`src/rtl/issue_scheduler.sv`:
```
// In-order single-issue scheduler: register scoreboard, memory-op limit and control serialization.
// Define ISU_WB_BYPASS_EN to let a same-cycle writeback clear hazards before the issue check.
module issue_scheduler #(
    parameter int unsigned MEM_MAX = 2
) (
    input  logic        clk,
    input  logic        rst,
    input  logic        IFQ_empty,
    output logic        IFQ_rden,
    input  logic [4:0]  DU_rs1,
    input  logic [4:0]  DU_rs2,
    input  logic [4:0]  DU_rd,
    input  logic        DU_rs1_valid,
    input  logic        DU_rs2_valid,
    input  logic        DU_regwrite,
    input  logic        DU_j,
    input  logic        DU_br,
    input  logic        DU_memread,
    input  logic        DU_memwrite,
    input  logic        EX_ready,
    output logic        ISU_issue,
    input  logic        WB_valid,
    input  logic [4:0]  WB_rd,
    input  logic        MEM_done,
    input  logic        BR_resolve,
    input  logic        BR_flush,
    output logic [31:0] ISU_busy,
    output logic        ISU_state
);

    typedef enum logic {StRun = 1'b0, StWaitCtrl = 1'b1} state_e;

    state_e      state_q, state_d;
    logic [31:0] busy_q, busy_d;
    logic [2:0]  cnt_q, cnt_d;

    logic [31:0] wb_clr;
    logic [31:0] haz_busy;
    logic        raw, waw, memblk, is_mem, issue;
    logic        cnt_inc, cnt_dec;

    assign wb_clr = (WB_valid && WB_rd != 5'd0) ? (32'd1 << WB_rd) : 32'd0;

`ifdef ISU_WB_BYPASS_EN
    assign haz_busy = busy_q & ~wb_clr;
`else
    assign haz_busy = busy_q;
`endif

    assign raw = (DU_rs1_valid && DU_rs1 != 5'd0 && haz_busy[DU_rs1]) ||
                 (DU_rs2_valid && DU_rs2 != 5'd0 && haz_busy[DU_rs2]);
    assign waw    = DU_regwrite && haz_busy[DU_rd];
    assign is_mem = DU_memread || DU_memwrite;
    assign memblk = is_mem && (cnt_q == 3'(MEM_MAX));

    assign issue = !rst && (state_q == StRun) && !IFQ_empty && EX_ready &&
                   !raw && !waw && !memblk && !BR_flush;

    assign ISU_issue = issue;
    assign IFQ_rden  = issue;
    assign ISU_busy  = busy_q;
    assign ISU_state = (state_q == StWaitCtrl);

    always_comb begin
        // Clear first so a same-index set in this cycle wins.
        busy_d = busy_q & ~wb_clr;
        if (issue && DU_regwrite && DU_rd != 5'd0) begin
            busy_d[DU_rd] = 1'b1;
        end
        busy_d[0] = 1'b0;
    end

    assign cnt_inc = issue && is_mem;
    assign cnt_dec = MEM_done && (cnt_q != 3'd0);

    always_comb begin
        cnt_d = cnt_q;
        if (cnt_inc && !cnt_dec) begin
            cnt_d = cnt_q + 3'd1;
        end else if (cnt_dec && !cnt_inc) begin
            cnt_d = cnt_q - 3'd1;
        end
    end

    always_comb begin
        state_d = state_q;
        unique case (state_q)
            StRun: begin
                if (issue && (DU_j || DU_br)) begin
                    state_d = StWaitCtrl;
                end
            end
            StWaitCtrl: begin
                if (BR_resolve || BR_flush) begin
                    state_d = StRun;
                end
            end
            default: state_d = StRun;
        endcase
    end

    always_ff @(posedge clk) begin
        if (rst) begin
            state_q <= StRun;
            busy_q  <= 32'd0;
            cnt_q   <= 3'd0;
        end else begin
            state_q <= state_d;
            busy_q  <= busy_d;
            cnt_q   <= cnt_d;
        end
    end

endmodule

```
`config.mk`:
```
export PLATFORM = ihp-sg13g2
export DESIGN_NAME = issue_scheduler
export DESIGN_NICKNAME = d
export VERILOG_FILES = /design/src/rtl/issue_scheduler.sv
export SDC_FILE = /design/constraint.sdc
export NUM_CORES = 1
export LEC_CHECK = 0
export BUFFER_PORTS_ARGS = -buffer_cell sg13g2_buf_2
export CORE_MARGIN = 20
export CORE_UTILIZATION = 55
export DETAILED_ROUTE_END_ITERATION = 12
export PLACE_DENSITY = 0.87
export SLEW_MARGIN = 20
export SYNTH_ARGS = -nofsm -noshare
export SYNTH_HDL_FRONTEND = slang
export SYNTH_SLANG_ARGS = --single-unit
```
`constraint.sdc`:
```
create_clock -name clk -period 2.3 [get_ports clk]
set_input_delay 0.345 -clock clk [delete_from_list [all_inputs] [get_ports clk]]
set_output_delay 0.345 -clock clk [all_outputs]
set_load 0.05 [all_outputs]
```
==> metrics.yaml, run 1 <==
max_cap_viol_count: 0
fin_area_um2: 5810
rrSetupSlack_ns: 0.57
layout_commonest_cell: "buf_2"
dp_slack_ns: 0.206
grt_busiest_layer: "Metal2"
layout-drive-gt1-share_pct: 19.6
dpl.hpwl_mm: 10.0
reg2reg_from: "ISU_busy[17]"
hold_ws_ns: 0.333
fillers: 433
hold_viol: 0
grt_util_metal2_pct: 24.6
crit_fanout: 8
core_um2: 8580
clock_latency_ns: 0.23
crit_slowest_cell: "mux4_1"
area_growth_pct: 17.7
crit_top_cell: "buf_2"
cts_hold_buf: 0
period_share_pct: 89.7
tightest_slew_ns: 0.327
die_w_um: 135
rows: 24
cp_num_buf_inv: 3
path_class: "in2out"
total_leakage_power_uw: 0.202
cpPeakStageDelay_ns: 0.27
skew_ns: 0.00757
grt_pass1_vias: 2804
ys_ff_latch: 35
ctsResizeCount: 0
firstDrtPassIters: 4
syn_inst: 307
htreeDepth: 3
pin_count: 70
ys.warnings.count: 1
crit_arrival_ns: 1.72
reg2regPathDepth: 9
whs_endpoint: "ISU_state"
ant_nets: 0
drv_fanout: 0
diodes: 0
cts_buffer_depth: 2
relSlewSlack_pct: 87.0
numPortBuffers: 68
grtUsagemetal4_pct: 0.132
ctsRootBufferMaster: "buf_4"
grt_pass1_wl_mm: 19.2
start_kind: "primary input"
period_minus_slack_ns: 2.06
vias_per_cell: 6.50
grt.total_usage_pct: 9.67
seq_area_frac_synth_pct: 34.7
clk_pin_slew_ns: 0.04
min_path_type: "reg2reg"
r2r-end: "ISU_busy[11]"
worstPathRequired_ns: 1.96
first_iter_violations: 211
rsz0062_at_grt: "false"
crit_chain: "buf_2 > mux4_1 > mux2_1 > a22oi_1 > a21oi_1 > a221oi_1 > buf_1 > and2_1 > buf_2"
cts_setup_buffers: 0
instances_no_fill: 423
tns_ns: 0
powerDensity_nw_per_um2: 220
clock-sinks: 35
dieArea_um2: 18200
antenna_found_initial: 0
numCtsBuffers: 9
status: "finished clean"
vdd_ir_drop_max_mv: 2.33
initial_core_util_pct: 57.6
synth.cell_area_um2: 4940
vias: 2750
totalWireLength_mm: 12.5
setup_violations: 0
drv_slew: 0
tap_cells: 0
fin_ws_ns: 0.236
synth_area_per_cell_um2: 16.1
whs_path_depth: 2
die_h_um: 135
placed_area_um2: 5660
synth_cell_type_count: 36
min-delay-start: "ISU_state"
route.detailed.drc: 0
mostFrequentLayoutCells: "buf_2 (69), o21ai_1 (62), nor2b_1 (37)"
max_clock_freq_mhz: 485
placed_cells: 409
grt.overflow.total: 0
wire_per_inst_um: 29.6
critical-path-top-delay-family: "buffers and inverters"
cp-end-kind: "primary output"
grt_use_metal3_pct: 15.2
gp_congestion: 0.511
grt_max_degree: 9
nNetsFinal: 455
cts_tree: "built"
synth_stat cells:
cell type	count	area, µm²
buf_1	6	43.5
buf_4	5	72.6
nand2_2	1	10.9
nor2_1	17	123
o21ai_1	62	562
and4_1	2	29.0
nand3b_1	3	38.1
and3_1	1	12.7
nor3_1	5	45.4
nand4_1	7	76.2
a21o_1	2	25.4
nor2b_1	37	336
mux2_1	12	218
and2_1	2	18.1
inv_1	14	76.2
dfrbpq_1	35	1710
tiehi	1	7.26
nand2_1	18	131
or2_1	4	36.3
or2_2	1	10.9
buf_16	2	90.7
a221oi_1	6	87.1
or4_1	2	29.0
tielo	1	7.26
nand2b_1	8	72.6
xnor2_1	1	14.5
a21oi_1	7	63.5
mux4_1	18	686
buf_2	3	27.2
nor4_2	1	21.8
or3_2	1	14.5
nor4_1	4	43.5
a22oi_1	1	10.8
nand3_1	14	127
and2_2	1	10.9
buf_8	2	47.2
worst max-delay path by stage:
stage,start,end,slack (ns),depth (start not counted)
after floorplan,DU_rs2[1],ISU_issue,0.28,8
after global placement,DU_rs1[0],IFQ_rden,0.25,9
after detailed placement,DU_rs1[0],IFQ_rden,0.21,9
after CTS,DU_rs1[0],IFQ_rden,0.20,9
after global routing,DU_rs1[0],ISU_issue,0.14,9
final,DU_rs1[0],IFQ_rden,0.24,9
logic make-up (layout without fill, tap and decap cells):
group | count (synthesis) | after routing | synth area share [%]
AND/OR/NAND/NOR | 129 | 129 | 24.0
AO/OA/AOI/OAI | 78 | 78 | 15.2
flip-flops | 35 | 35 | 34.7
buffers and inverters | 32 | 114 | 7.23
multiplexers | 30 | 30 | 18.3
other | 2 | 36 | 0.294
XOR/XNOR | 1 | 1 | 0.294
worst register-to-register path, stage delays in order, from the launching register on:
cell	delay, ns
dfrbpq_1	0.24
mux4_1	0.22
mux2_1	0.12
a22oi_1	0.11
a21oi_1	0.09
a221oi_1	0.22
and2_2	0.20
nand3_1	0.12
buf_1	0.17
o21ai_1	0.12
final cells by class:
| type | instances | area (µm²) | share of cell area, % |
|---|---|---|---|
| multi-input cells | 238 | 2850 | 49.1 |
| flip-flops and latches | 35 | 1710 | 29.5 |
| repair buffers | 86 | 749 | 12.9 |
| tie cells | 36 | 261 | 4.49 |
| clock buffers | 9 | 131 | 2.25 |
| inverters | 14 | 76.2 | 1.31 |
| clock inverters | 5 | 27.2 | 0.468 |
report_power, final:
part	total, µW	internal [µW]	switching, µW
clock	301	150	152
combinational	155	73.1	81.7
sequential	825	824	1.41
layer usage:
layer	routed length [µm]	part of all wire (%)
Metal5	26	0.21
Metal4	798	6.4
Metal3	5610	45
Metal2	6070	49
registers in the layout, indices dropped and copies added (netlist names):
register	count
cnt_q	3
ISU_busy	31
ISU_state	1
stage by stage:
stage | util [%] | total power [µW]
2_1_floorplan | - | 950
3_5_place_dp | 65.9 | 986
4_1_cts | 67.8 | 1290
6_report | 67.8 | 1280
5_1_grt | 67.8 | 1320
3_3_place_gp | 65.9 | 983
Power figures use the tool's default switching activity.
==> run 2: changes to the inputs <==
Settings changed: RECOVER_POWER from default to 100.
==> metrics.yaml, run 2 (same netlist as run 1, synthesis figures left out) <==
tap_cells: 0  # unchanged
ant_nets: 0  # unchanged
rsz0062_at_grt: "false"
min_path_type: "reg2reg"
multi_input_area_um2: 2850  # -0.19%
htreeDepth: 3  # unchanged
dieArea_um2: 18200  # unchanged
cts_hold_buf: 0  # unchanged
mostFrequentLayoutCells: "o21ai_1 (62), buf_1 (51), nor2b_1 (37)"
pin_count: 70  # unchanged
p_total_uw: 1280  # about the same
nNetsFinal: 455  # unchanged
wire_per_inst_um: 29.5  # -0.16%
vias: 2764  # +0.51%
layout_commonest_cell: "o21ai_1"
grt.overflow.total: 0  # unchanged
max_clock_freq_mhz: 477  # -1.6%
rows: 24  # unchanged
ctsRootBufferMaster: "buf_4"
numCtsBuffers: 9  # unchanged
die_h_um: 135  # unchanged
antenna_found_initial: 0  # unchanged
vdd_ir_drop_max_mv: 2.27  # -2.3%
clk_pin_slew_ns: 0.04  # about the same
start_kind: "primary input"
vias_per_cell: 6.53  # +0.51%
total_leakage_power_uw: 0.201  # -0.36%
cts_buffer_depth: 2  # unchanged
ctsResizeCount: 0  # unchanged
route.detailed.drc: 0  # unchanged
drv_slew: 0  # unchanged
clock-sinks: 35  # unchanged
fillers: 452  # +4.4%
die_w_um: 135  # unchanged
hold_viol: 0  # unchanged
gp_congestion: 0.511  # unchanged
initial_core_util_pct: 57.6  # unchanged
placed_area_um2: 5660  # unchanged
first_iter_violations: 230  # +9.0%
drv_fanout: 0  # unchanged
powerDensity_nw_per_um2: 223  # +1.1%
cts_tree: "built"
crit_arrival_ns: 1.75  # +0.03 ns
fin_ws_ns: 0.203  # -0.0331 ns
status: "finished clean"
dpl.hpwl_mm: 10.0  # unchanged
period_share_pct: 91.2  # +1.4 points
max_cap_viol_count: 0  # unchanged
totalWireLength_mm: 12.5  # -0.16%
core_um2: 8580  # unchanged
tns_ns: 0  # unchanged
dp_slack_ns: 0.206  # unchanged
grt_pass1_wl_mm: 19.2  # unchanged
setup_violations: 0  # unchanged
area_growth_pct: 16.3
cts_setup_buffers: 0  # unchanged
relSlewSlack_pct: 87.0  # about the same
numPortBuffers: 68  # unchanged
period_minus_slack_ns: 2.10  # +0.0331 ns
worstPathRequired_ns: 1.96  # about the same
skew_ns: 0.00648  # -0.00109 ns
grt_pass1_vias: 2804  # unchanged
crit_fanout: 8  # unchanged
layout-drive-gt1-share_pct: 11.1  # -8.5 points
largest_register_ff_count: 31  # unchanged
cp-end-kind: "primary output"
register_area_um2: 1710  # unchanged
path_class: "in2out"
hold_ws_ns: 0.329  # -0.00419 ns
grt.total_usage_pct: 9.67  # unchanged
tightest_slew_ns: 0.326  # -0.00128 ns
diodes: 0  # unchanged
clock_latency_ns: 0.23  # about the same
fin_area_um2: 5750  # -1.2%
grt_max_degree: 9  # unchanged
firstDrtPassIters: 4  # unchanged
-- run 2: cell count changes in the layout (fill, tap and decap cells not counted) --
cell,previous run,this run
buf_1,17,51
nand2_1,18,19
nand2_2,1,0
and2_2,1,0
buf_2,69,35
and2_1,2,3
-- run 2: through the flow --
| step | util [%] | instances |
|---|---|---|
| floorplan | - | 341 |
| global placement | 65.9 | 409 |
| CTS | 67.8 | 423 |
| detailed placement | 65.9 | 409 |
| finish | 67.0 | 423 |
| global route | 67.0 | 423 |
-- run 2: worst max-delay path: stages --
cell,delay (ns)
buf_2,0.14
mux4_1,0.27
mux2_1,0.12
a22oi_1,0.11
a21oi_1,0.09
a221oi_1,0.25
buf_1,0.15
and2_1,0.12
buf_2,0.16
-- run 2: worst paths after layout --
check / start / to / slack [ns] / cells after the start
hold / removal: ISU_state / ISU_state / 0.33 / 2
hold reg to reg: ISU_state / ISU_state / 0.33 / 2
setup / recovery: DU_rs1[0] / IFQ_rden / 0.20 / 9
setup reg to reg: ISU_busy[24] / ISU_busy[1] / 0.46 / 8
-- run 2: report_power, final --
group	switching, µW	internal, µW
combinational	81.7	72.5
clock	151	150
sequential	1.41	824
-- run 2: metal layers --
layer   routed length (µm)  global-route usage (%)
Metal2                6130                    24.6
Metal3                5680                    15.2
Metal4                 680                   0.132
Metal5                   0                       0
-- run 2: area by class of cell --
type | count | share of cell area, %
repair buffers | 86 | 12.0
inverters | 14 | 1.33
clock buffers | 9 | 2.27
multi-input cells | 238 | 49.6
tie cells | 36 | 4.55
clock inverters | 5 | 0.474
flip-flops and latches | 35 | 29.8
